<file path="src/rtl/spi_arbiter_if.sv">
// Signal bundle between the two requesters, the shared byte-level SPI master and spi_arbiter.
// The slave modport is the arbiter's view; the master modport is the surrounding environment's view.
interface spi_arbiter_if;
   logic        req0;
   logic        req1;
   logic [23:0] cmd0;
   logic [23:0] cmd1;
   logic        done0;
   logic        done1;
   logic [7:0]  rdata;
   logic        busy;
   logic        spi_start;
   logic [7:0]  spi_din;
   logic [7:0]  spi_dout;
   logic        spi_ready;
   logic        spi_done_tick;
   logic        cs;

   modport slave (
      input  req0, req1, cmd0, cmd1, spi_dout, spi_ready, spi_done_tick,
      output done0, done1, rdata, busy, spi_start, spi_din, cs
   );

   modport master (
      output req0, req1, cmd0, cmd1, spi_dout, spi_ready, spi_done_tick,
      input  done0, done1, rdata, busy, spi_start, spi_din, cs
   );
endinterface

</file>
<file path="src/rtl/spi_arbiter.sv">
// Round-robin arbiter sharing one byte-level SPI master between two requesters.
// Each grant runs a fixed three-byte transaction under cs, followed by a CS_GAP-cycle deselect gap.
module spi_arbiter #(
   parameter int CS_GAP = 10
) (
   input logic         clk,
   input logic         reset,
   spi_arbiter_if.slave bus
);

   localparam int GW = (CS_GAP > 1) ? $clog2(CS_GAP) : 1;

   typedef enum logic [1:0] {IDLE, SEND, WAIT, GAP} state_t;

   state_t        state, state_d;
   logic [23:0]   cmd_q, cmd_d;
   logic [1:0]    idx_q, idx_d;
   logic [GW-1:0] gap_q, gap_d;
   logic          owner_q, owner_d;   // requester granted most recently
   logic          cs_q, cs_d;
   logic          done0_q, done0_d;
   logic          done1_q, done1_d;
   logic [7:0]    rdata_q, rdata_d;
   logic [7:0]    byte_sel;

   always_comb begin
      unique case (idx_q)
         2'd0:    byte_sel = cmd_q[23:16];
         2'd1:    byte_sel = cmd_q[15:8];
         default: byte_sel = cmd_q[7:0];
      endcase
   end

   // spi_din follows the latched command and byte index only, so it cannot move while a byte is in flight.
   assign bus.spi_din   = byte_sel;
   assign bus.spi_start = (state == SEND) && bus.spi_ready;
   assign bus.busy      = (state != IDLE);
   assign bus.cs        = cs_q;
   assign bus.done0     = done0_q;
   assign bus.done1     = done1_q;
   assign bus.rdata     = rdata_q;

   always_comb begin
      // NOTE: every variable gets its hold value first so no path through the case can infer a latch.
      state_d = state;
      cmd_d   = cmd_q;
      idx_d   = idx_q;
      gap_d   = gap_q;
      owner_d = owner_q;
      cs_d    = cs_q;
      done0_d = 1'b0;
      done1_d = 1'b0;
      rdata_d = rdata_q;

      unique case (state)
         IDLE: begin
            if (bus.req0 || bus.req1) begin
               owner_d = (bus.req0 && bus.req1) ? ~owner_q : bus.req1;
               cmd_d   = owner_d ? bus.cmd1 : bus.cmd0;
               cs_d    = 1'b0;
               idx_d   = 2'd0;
               state_d = SEND;
            end
         end
         SEND: begin
            if (bus.spi_ready) state_d = WAIT;
         end
         WAIT: begin
            if (bus.spi_done_tick) begin
               if (idx_q == 2'd2) begin
                  rdata_d = bus.spi_dout;
                  done0_d = ~owner_q;
                  done1_d = owner_q;
                  cs_d    = 1'b1;
                  gap_d   = GW'(CS_GAP - 1);
                  idx_d   = 2'd0;
                  state_d = GAP;
               end else begin
                  idx_d   = idx_q + 2'd1;
                  state_d = SEND;
               end
            end
         end
         GAP: begin
            if (gap_q == '0) state_d = IDLE;
            else             gap_d   = gap_q - GW'(1);
         end
         default: state_d = IDLE;
      endcase
   end

   // NOTE: state registers use non-blocking assignments so all of them update together on the edge.
   always_ff @(posedge clk or negedge reset) begin
      if (!reset) begin
         state   <= IDLE;
         cmd_q   <= '0;
         idx_q   <= '0;
         gap_q   <= '0;
         owner_q <= 1'b1;
         cs_q    <= 1'b1;
         done0_q <= 1'b0;
         done1_q <= 1'b0;
         rdata_q <= '0;
      end else begin
         state   <= state_d;
         cmd_q   <= cmd_d;
         idx_q   <= idx_d;
         gap_q   <= gap_d;
         owner_q <= owner_d;
         cs_q    <= cs_d;
         done0_q <= done0_d;
         done1_q <= done1_d;
         rdata_q <= rdata_d;
      end
   end

endmodule

</file>
<file path="src/flat_wrapper.sv">
// flat-port wrapper written by rule: the top's interface ports become plain ports
module spi_arbiter_flat 
#(
   parameter int CS_GAP = 10
)
  (clk, reset, bus_req0, bus_req1, bus_cmd0, bus_cmd1, bus_spi_dout, bus_spi_ready, bus_spi_done_tick, bus_done0, bus_done1, bus_rdata, bus_busy, bus_spi_start, bus_spi_din, bus_cs);
  spi_arbiter_if bus_i ();
  input logic clk;
  input logic reset;
  input wire logic [$bits(bus_i.req0)-1:0] bus_req0;
  input wire logic [$bits(bus_i.req1)-1:0] bus_req1;
  input wire logic [$bits(bus_i.cmd0)-1:0] bus_cmd0;
  input wire logic [$bits(bus_i.cmd1)-1:0] bus_cmd1;
  input wire logic [$bits(bus_i.spi_dout)-1:0] bus_spi_dout;
  input wire logic [$bits(bus_i.spi_ready)-1:0] bus_spi_ready;
  input wire logic [$bits(bus_i.spi_done_tick)-1:0] bus_spi_done_tick;
  output wire logic [$bits(bus_i.done0)-1:0] bus_done0;
  output wire logic [$bits(bus_i.done1)-1:0] bus_done1;
  output wire logic [$bits(bus_i.rdata)-1:0] bus_rdata;
  output wire logic [$bits(bus_i.busy)-1:0] bus_busy;
  output wire logic [$bits(bus_i.spi_start)-1:0] bus_spi_start;
  output wire logic [$bits(bus_i.spi_din)-1:0] bus_spi_din;
  output wire logic [$bits(bus_i.cs)-1:0] bus_cs;
  assign bus_i.req0 = bus_req0;
  assign bus_i.req1 = bus_req1;
  assign bus_i.cmd0 = bus_cmd0;
  assign bus_i.cmd1 = bus_cmd1;
  assign bus_i.spi_dout = bus_spi_dout;
  assign bus_i.spi_ready = bus_spi_ready;
  assign bus_i.spi_done_tick = bus_spi_done_tick;
  assign bus_done0 = bus_i.done0;
  assign bus_done1 = bus_i.done1;
  assign bus_rdata = bus_i.rdata;
  assign bus_busy = bus_i.busy;
  assign bus_spi_start = bus_i.spi_start;
  assign bus_spi_din = bus_i.spi_din;
  assign bus_cs = bus_i.cs;
  spi_arbiter #(.CS_GAP(CS_GAP)) u_core (.clk(clk), .reset(reset), .bus(bus_i));
endmodule
</file>
<file path="config.mk">
export PLATFORM = ihp-sg13g2
export DESIGN_NAME = spi_arbiter_flat
export DESIGN_NICKNAME = d
export VERILOG_FILES = /design/src/rtl/spi_arbiter_if.sv /design/src/rtl/spi_arbiter.sv /design/src/flat_wrapper.sv
export SDC_FILE = /design/constraint.sdc
export NUM_CORES = 1
export LEC_CHECK = 0
export BUFFER_PORTS_ARGS = -buffer_cell sg13g2_buf_2
export CAP_MARGIN = 20
export CORE_ASPECT_RATIO = 0.75
export CORE_MARGIN = 20
export CORE_UTILIZATION = 55
export CTS_BUF_LIST = sg13g2_buf_16
export CTS_CLUSTER_DIAMETER = 60
export DETAILED_ROUTE_END_ITERATION = 10
export GPL_ROUTABILITY_DRIVEN = 0
export GPL_TIMING_DRIVEN = 0
export PLACE_DENSITY = 0.82
export SETUP_SLACK_MARGIN = 0.3
export SYNTH_ARGS = -nofsm -noshare
export SYNTH_HDL_FRONTEND = slang
export SYNTH_SLANG_ARGS = --single-unit
</file>
<file path="constraint.sdc">
create_clock -name clk -period 2.3 [get_ports clk]
set_input_delay 0.115 -clock clk [delete_from_list [all_inputs] [get_ports clk]]
set_output_delay 0.115 -clock clk [all_outputs]
set_load 0.02 [all_outputs]
</file>
Yosys cells after proc, flatten, opt, wreduce, memory -nomap -nowiden:

Cells that the tools add are included.

* input bits: 62
* output and inout bits: 21
* flip-flop bits (word level): 44

* reductions and logical operators: 15
* equal/unequal tests: 11
* muxes and demuxes: 27
* bitwise logic cells: 1
* add/sub/neg operators: 2

Operator list (number)
* $mux W24: 1
* $mux W2: 8
* $pmux W8 S2: 1
* $mux W4: 3
* $reduce_and A4 Y1: 3
* $mux W1: 10
* $pmux W2 S4: 1
* $pmux W4 S2: 1
* $eq A2 B2 Y1 const B: 3
* $ne A2 B1 Y1 const B: 3
* $ne A2 B2 Y1 const B: 3
* $reduce_and A3 Y1: 2
* $reduce_bool A2 Y1: 3
* $eq A2 B1 Y1 const B: 2
* $logic_not A2 Y1: 2
* $logic_not A4 Y1: 1
* $pmux W2 S2: 1
* $sub A4 B1 Y4 const B: 1
* $add A2 B1 Y2 const B: 1
* $logic_and A1 B1 Y1: 2
* $pmux W1 S2: 1
* $reduce_and A2 Y1: 1
* $logic_or A1 B1 Y1: 1
* $not A1 Y1: 1

Longest topological paths before layout:

Gate-level depths: netlist (run 1).

* depth in word-level cells: 4
* mapped depth: 6

Worst setup path after synthesis (run 1):

No wires, ideal clock.

* path type: reg2reg
* start point: register u_core.state[1]
* end point: register u_core.cmd_q[14]
* slack: 1275 ps
* data arrival time: 903 ps
* stages on the path, launching flop included: 7
* period minus slack after synthesis: 1025 ps
* data required time: 2178 ps
* cell sequence: dfrbpq_1 -> buf_8 -> or2_1 -> buf_4 -> nor2_2 -> buf_8 -> mux2_1

* word-level cells in the longest chain between the ends: 2

RTL lines
* start: declaration: RTL line spi_arbiter.sv:15 `state_t state, state_d;`
* start signal: assignment: RTL line spi_arbiter.sv:105 `state <= state_d;`
* $logic_not A2 Y1: RTL line spi_arbiter.sv:55 `unique case (state)`
* $reduce_and A2 Y1 (no line)
* end signal: assignment: RTL line spi_arbiter.sv:106 `cmd_q <= cmd_d;`
* end: declaration: RTL line spi_arbiter.sv:16 `logic [23:0] cmd_q, cmd_d;`

Every way passes these cells.
A chain may end at the register's enable or synchronous reset.

Worst setup path in the final report (run 1):

* start point: register u_core.idx_q[0]
* end point: output port bus_spi_din[4]

* word-level cells in the longest chain between the ends: 2
* elaborated cells between the ends (all ways): 3
* classes of those cells: eq/ne (1); mux (1); reduce/logical (1)

RTL lines
* start: declaration: RTL line spi_arbiter.sv:17 `logic [1:0] idx_q, idx_d;`
* start signal: assignment: RTL line spi_arbiter.sv:107 `idx_q <= idx_d;`
* $eq A2 B1 Y1 / $logic_not A2 Y1 (equally long branches): RTL line spi_arbiter.sv:27 `unique case (idx_q)`
* $pmux W8 S2 (*): RTL line spi_arbiter.sv:27
* end: declaration: RTL line flat_wrapper.sv:22 `output wire logic [$bits(bus_i.spi_din)-1:0] bus_spi_din;`

Mark *: on every way between the ends. The rest lies on a longest branch, timed or not.

==> flow_metrics.tcl, run 1 <==
set metrics [dict create \
    status "complete, no violations" \
    synth_seq_cells 44 \
    min-delay-start "bus_spi_dout[2]" \
    relSlewSlack_pct 87.8 \
    fin_skew_ns 0.00298 \
    synth_area_per_cell_um2 20.6 \
    dpl_cell_area_um2 5000 \
    rsz0062_at_grt "false" \
    antenna_cells 0 \
    synth_fp_nets 263 \
    start_util_pct 57.6 \
    ys_seq_area_share_pct 52.2 \
    critical_path.most_common_cell "buf_1" \
    crit_path_max_incr_delay_ns 0.19 \
    cp-end-kind "output port" \
    ctsResizeCount 0 \
    dr_total_vias 1726 \
    r2r_slack_ns 0.88 \
    grt_max_degree 9 \
    synthTopCellsByArea "dfrbpq_1, mux2_1, o21ai_1" \
    gr-total-overflow 0 \
    routedWlPerCell_um 26.9 \
    setup_tns_ns 0 \
    areaGrowthSynthToFinish_pct 31.4 \
    max_freq_mhz 682 \
    netlist.area_leader.share_pct 52.2 \
    grt_pass1_wl_um 12500 \
    hold_class "in2reg" \
    die_h_um 115 \
    postCtsSetupRepairBufs 0 \
    cts_buffer_depth 2 \
    dr.pass1.iters 4 \
    cts_htree_levels 3 \
    synth_top_area_cell "dfrbpq_1" \
    fanout_violations 0 \
    nFillCells 300 \
    cp-start-kind "flop" \
    critical_path.cell_chain "buf_1, buf_1, inv_1, buf_1, buf_1, a21oi_1, o21ai_1, buf_2" \
    clock_latency_ns 0.16 \
    critPathMaxFanout 8 \
    maxSlewViolCount 0 \
    metal3_length_um 3730 \
    r2r-start "u_core.state[1]" \
    powerDensity_nw_per_um2 653 \
    fin_nets 373 \
    crit_required_ns 2.18 \
    p_leak_uw 0.157 \
    drt_iter0_markers 52 \
    clkSinkCount 44 \
    path_class "reg2out" \
    cts_hold_buf 0 \
    r2r_end "u_core.bus.rdata[1]" \
    rr_worst_depth 7 \
    grt_pass1_vias 1890 \
    grt_use_total_pct 7.36 \
    antenna_left 0 \
    dieWidth_um 140 \
    ys_warn_count 1 \
    path_clk_slew_ns 0.02 \
    cts_buffers 9 \
    hpwl_um 6910 \
    peakVddDrop_uv 6540 \
    core_area_um2 7170 \
    path_delay_family "buffers and inverters" \
    timing.final.crit_share_pct 63.7 \
    drv_cap 0 \
    synthDistinctLibCells 24 \
    finalSetupViolations 0 \
    critical_path_arrival_ns 1.35 \
    fin_crit_ns 1.47 \
    wirelength_um 8430 \
    syn_area_um2 4130 \
    slowest_stage "buf_1" \
    setup.worst_path.start "u_core.idx_q[0]" \
    taps 0 \
    ios 83 \
    cts_tree "done" \
    fin_area_um2 5430 \
    metal4_wirelength_um 155 \
    antenna_found_initial 0 \
    viasPerCell 5.51 \
    finalHoldViolCount 0 \
    syn_inst 201 \
    crit_buf_inv 6 \
    worst_pin_slew_ns 0.305 \
    num_rows 19 \
    drive_above_1_share_pct 33.9 \
    wl_metal2_um 4540 \
    io_buffers 82 \
    holdPathStages 2 \
    hold_path_end "u_core.bus.rdata[2]" \
    die_area_um2 16100 \
    drc 0 \
    cts_root_buf "buf_16" \
]
-- cells by family (layout without fill, tap and decap cells) --
kind of cell,count (synthesis),count (layout),share of synthesized area (%)
compound gates,32,32,7.24
xor+xnor,1,1,0.351
buf+inv,17,129,4.83
flops,44,44,52.2
mux,56,56,24.8
simple gates,51,51,10.6
-- worst reg2reg max path: cells and delay by family (launching register included) --
family | cells | stage delay, ns
buffers and inverters | 5 | 0.63
muxes | 1 | 0.20
DFF | 1 | 0.19
and+or+nand+nor | 1 | 0.28
-- power by group --
group	switching [µW]	total [µW]	internal (µW)
clock	233	806	573
sequential	124	1630	1510
combinational	528	1110	582
-- per-layer routing --
| layer | up-vias | share of wire [%] | global-route usage (%) |
|---|---|---|---|
| Metal5 | - | 0 | 0 |
| Metal4 | 0 | 1.8 | 0 |
| Metal3 | 28 | 44 | 11.6 |
| Metal2 | 744 | 54 | 19.0 |
| Metal1 | 954 | - | - |
-- metrics by stage --
| step | hold slack [ns] | instances | setup slack (ns) | total power [µW] | utilization, % |
|---|---|---|---|---|---|
| after floorplan | 0.212 | 201 | 1.28 | 2370 | - |
| after global placement | 0.264 | 283 | 1.18 | 2690 | 68.0 |
| after detailed placement | 0.272 | 300 | 0.869 | 2760 | 69.7 |
| after CTS | 0.135 | 313 | 0.799 | 3570 | 75.7 |
| after global routing | 0.131 | 313 | 0.685 | 3710 | 75.7 |
| final | 0.145 | 313 | 0.834 | 3550 | 75.7 |
-- sequential cells by signal (all words and copies together) (netlist names) --
name and cells:
u_core.gap_q 4, u_core.bus.rdata 8, u_core.owner_q 1, u_core.idx_q 2, u_core.state 2, u_core.bus.done0 1, u_core.bus.done1 1, u_core.bus.cs 1
u_core.cmd_q 24
-- cell type report --
class                   count  area [µm²]  area share, %
clock buffers               9         408           7.52
multi-input cells         140        1780           32.7
plain buffers              11         167           3.07
inverters                   6        32.7          0.601
repair buffers             99         867           16.0
flip-flops and latches     44        2160           39.7
clock inverters             4        21.8          0.401
-- worst max path at each step --
stage	slack (ns)	cells past startpoint	endpoint
6_report	0.83	8	bus_spi_din[4]
2_1_floorplan	1.28	6	u_core.cmd_q[14]
3_5_place_dp	0.87	7	u_core.bus.rdata[1]
3_3_place_gp	1.18	6	bus_spi_din[4]
5_1_grt	0.68	8	bus_spi_din[4]
4_1_cts	0.80	8	bus_spi_din[4]
-- placed cells by master (no fill, tap or decap), drive strengths merged --
master / netlist / final
a21o: 2 / 2
a21oi: 12 / 12
a22oi: 1 / 1
and2: 11 / 11
buf: 11 / 119
dfrbpq: 44 / 44
inv: 6 / 10
mux2: 56 / 56
nand2: 13 / 13
nand2b: 5 / 5
nand3: 2 / 2
nand3b: 1 / 1
nor2: 10 / 10
nor2b: 1 / 1
nor3: 5 / 5
o21ai: 17 / 17
or2: 3 / 3
xnor2: 1 / 1
-- synthesized netlist by cell type --
cell	number
buf_1	4
and2_1	11
nand2_2	1
buf_4	3
nor3_1	4
xnor2_1	1
a21oi_1	12
nor2b_1	1
nand2b_1	5
o21ai_1	17
mux2_1	51
buf_8	4
nor2_2	1
nand2_1	12
mux2_2	5
nor2_1	9
nand3_1	2
a22oi_1	1
dfrbpq_1	44
a21o_1	2
nor3_2	1
nand3b_1	1
inv_1	6
or2_1	3
(Power assumes the default switching activity.)
==> inputs of run 2 (changes only) <==
--- a/config.mk
+++ b/config.mk
@@ -9,13 +9,13 @@
 export CAP_MARGIN = 20
 export CORE_ASPECT_RATIO = 0.75
 export CORE_MARGIN = 20
-export CORE_UTILIZATION = 55
+export CORE_UTILIZATION = 47
 export CTS_BUF_LIST = sg13g2_buf_16
 export CTS_CLUSTER_DIAMETER = 60
 export DETAILED_ROUTE_END_ITERATION = 10
 export GPL_ROUTABILITY_DRIVEN = 0
 export GPL_TIMING_DRIVEN = 0
-export PLACE_DENSITY = 0.82
+export PLACE_DENSITY = 0.74
 export SETUP_SLACK_MARGIN = 0.3
 export SYNTH_ARGS = -nofsm -noshare
 export SYNTH_HDL_FRONTEND = slang
==> constraint.sdc (replaced) <==
create_clock -name clk -period 1.2 [get_ports clk]
set_input_delay 0.06 -clock clk [delete_from_list [all_inputs] [get_ports clk]]
set_output_delay 0.06 -clock clk [all_outputs]
set_load 0.02 [all_outputs]
==> run 2 against run 1 <==
Compared with the run above: die area is 11% higher; sequential share of layout area is 5.3 points lower; power is 120% higher; combinational power grew to 2.7 times the previous value; clock skew is 0.00056 ns lower; global-route usage is 0.49 points higher; worst setup slack worse by 0.69 ns; worst hold slack worse by 0.058 ns; clock power is 96% higher; via count is 20% higher; design area is 16% higher; clock-buffer cell count stayed put.
==> flow_metrics.tcl, run 2 (same netlist as run 1, synthesis figures left out) <==
set metrics [dict create \
    drc 0 \
    layout_commonest_cell "buf_2" \
    die_h_um 121 \
    critical_path_arrival_ns 1.00 \
    finalSetupViolations 0 \
    cts_root_buf "buf_16" \
    max_freq_mhz 945 \
    finalHoldViolCount 0 \
    antenna_found_initial 0 \
    fin_nets 411 \
    critPathMaxFanout 7 \
    clock_latency_ns 0.16 \
    path_class "reg2out" \
    cts_tree "done" \
    rr_worst_depth 7 \
    wirelength_um 10500 \
    die_area_um2 18000 \
    antenna_left 0 \
    worst_pin_slew_ns 0.242 \
    gr-total-overflow 0 \
    rsz0062_at_grt "true" \
    grt_max_degree 9 \
    final_cell_mix "buf_2, mux2_1, dfrbpq_1" \
    grt_pass1_wl_um 15200 \
    clkSinkCount 44 \
    io_buffers 82 \
    pre_cts_slack_ns -0.228 \
    antenna_cells 0 \
    holdPathStages 2 \
    setup_tns_ns 0 \
    final.setup.worst_slack_ns 0.142 \
    grt_use_total_pct 7.85 \
    drive_above_1_share_pct 41.8 \
    p_leak_uw 0.189 \
    cp-start-kind "flop" \
    cts_buffer_depth 2 \
    metal3_length_um 4670 \
    path_clk_slew_ns 0.02 \
    fin_skew_ns 0.00242 \
    hpwl_um 7260 \
    grt_pass1_vias 2145 \
    crit_required_ns 1.14 \
    viasPerCell 5.83 \
    ios 83 \
    dieWidth_um 148 \
    cts_htree_levels 3 \
    top_register "u_core.cmd_q" \
    taps 0 \
    maxSlewViolCount 0 \
    core_area_um2 8160 \
    dr.pass1.iters 4 \
    metal4_wirelength_um 218 \
    powerDensity_nw_per_um2 1240 \
    routedWlPerCell_um 29.7 \
    drv_cap 0 \
    timing.final.crit_share_pct 88.2 \
    relSlewSlack_pct 90.4 \
    num_rows 20 \
    start_util_pct 50.6 \
    drt_iter0_markers 92 \
    hold_class "in2reg" \
    fanout_violations 0 \
    cp-end-kind "output port" \
    cts_buffers 9 \
    status "complete, no violations" \
    peakVddDrop_uv 8740 \
    wl_metal2_um 5630 \
    fin_crit_ns 1.06 \
    dr_total_vias 2065 \
    largest_register_ff_count 24 \
    areaGrowthSynthToFinish_pct 52.2 \
]
## run 2: critical path, stage by stage, from the launching register on
cell	delay (ns)
dfrbpq_1	0.17
buf_2	0.08
buf_8	0.09
inv_8	0.03
buf_16	0.06
buf_16	0.07
buf_1	0.08
a21oi_2	0.05
o21ai_1	0.09
buf_2	0.12
## run 2: final cells by class
cell class                 count  area (µm²)
sequential                    44        2160
clock buffer                   9         408
timing repair buffer         137        1540
buffer                        11         243
multi-input combinational    140        1840
clock inverter                 7        38.1
inverter                       6        58.1
fill                         309        1870
## run 2: final timing paths
path                       slack (ns)                  end             from
min in group asynchronous        0.23      u_core.idx_q[1]            reset
hold reg to reg                  0.31       u_core.owner_q   u_core.owner_q
hold / removal                   0.09  u_core.bus.rdata[1]  bus_spi_dout[1]
setup reg to reg                 0.16      u_core.cmd_q[1]  u_core.state[1]
setup / recovery                 0.14       bus_spi_din[5]  u_core.idx_q[0]
max in group asynchronous        0.46  u_core.bus.rdata[5]            reset
## run 2: routing by layer
layer | vias to the layer above | share of wire (%) | global-route usage [%]
Metal5 | - | 0 | 0
Metal4 | 0 | 2.1 | 0
Metal3 | 53 | 44 | 12.5
Metal2 | 975 | 54 | 19.9
Metal1 | 1037 | - | -
## run 2: report_power, final
part / switching [µW] / total [µW] / internal, µW
clock network: 471 / 1580 / 1110
logic: 1280 / 3040 / 1750
registers: 276 / 3180 / 2900
total: 2030 / 7790 / 5760
## run 2: repair_timing
item                                    in CTS  in global routing
resized for setup                           62                 18
setup buffers                               26                 11
endpoints found under the hold margin        0                  0
hold buffers                                 0                  0
pin swaps                                   12                 11
endpoints found under the setup margin      48                 50
## run 2: per-stage QoR
stage / util, % / instance area, µm² / cells / power [µW] / hold slack, ns
2_1_floorplan: - / 4140 / 201 / 4560 / 0.157
3_3_place_gp: 59.9 / 4890 / 283 / 5200 / 0.248
3_5_place_dp: 61.5 / 5020 / 301 / 5320 / 0.250
4_1_cts: 74.5 / 6080 / 343 / 7480 / 0.0761
5_1_grt: 77.0 / 6290 / 354 / 8100 / 0.0785
6_report: 77.0 / 6290 / 354 / 7790 / 0.0874
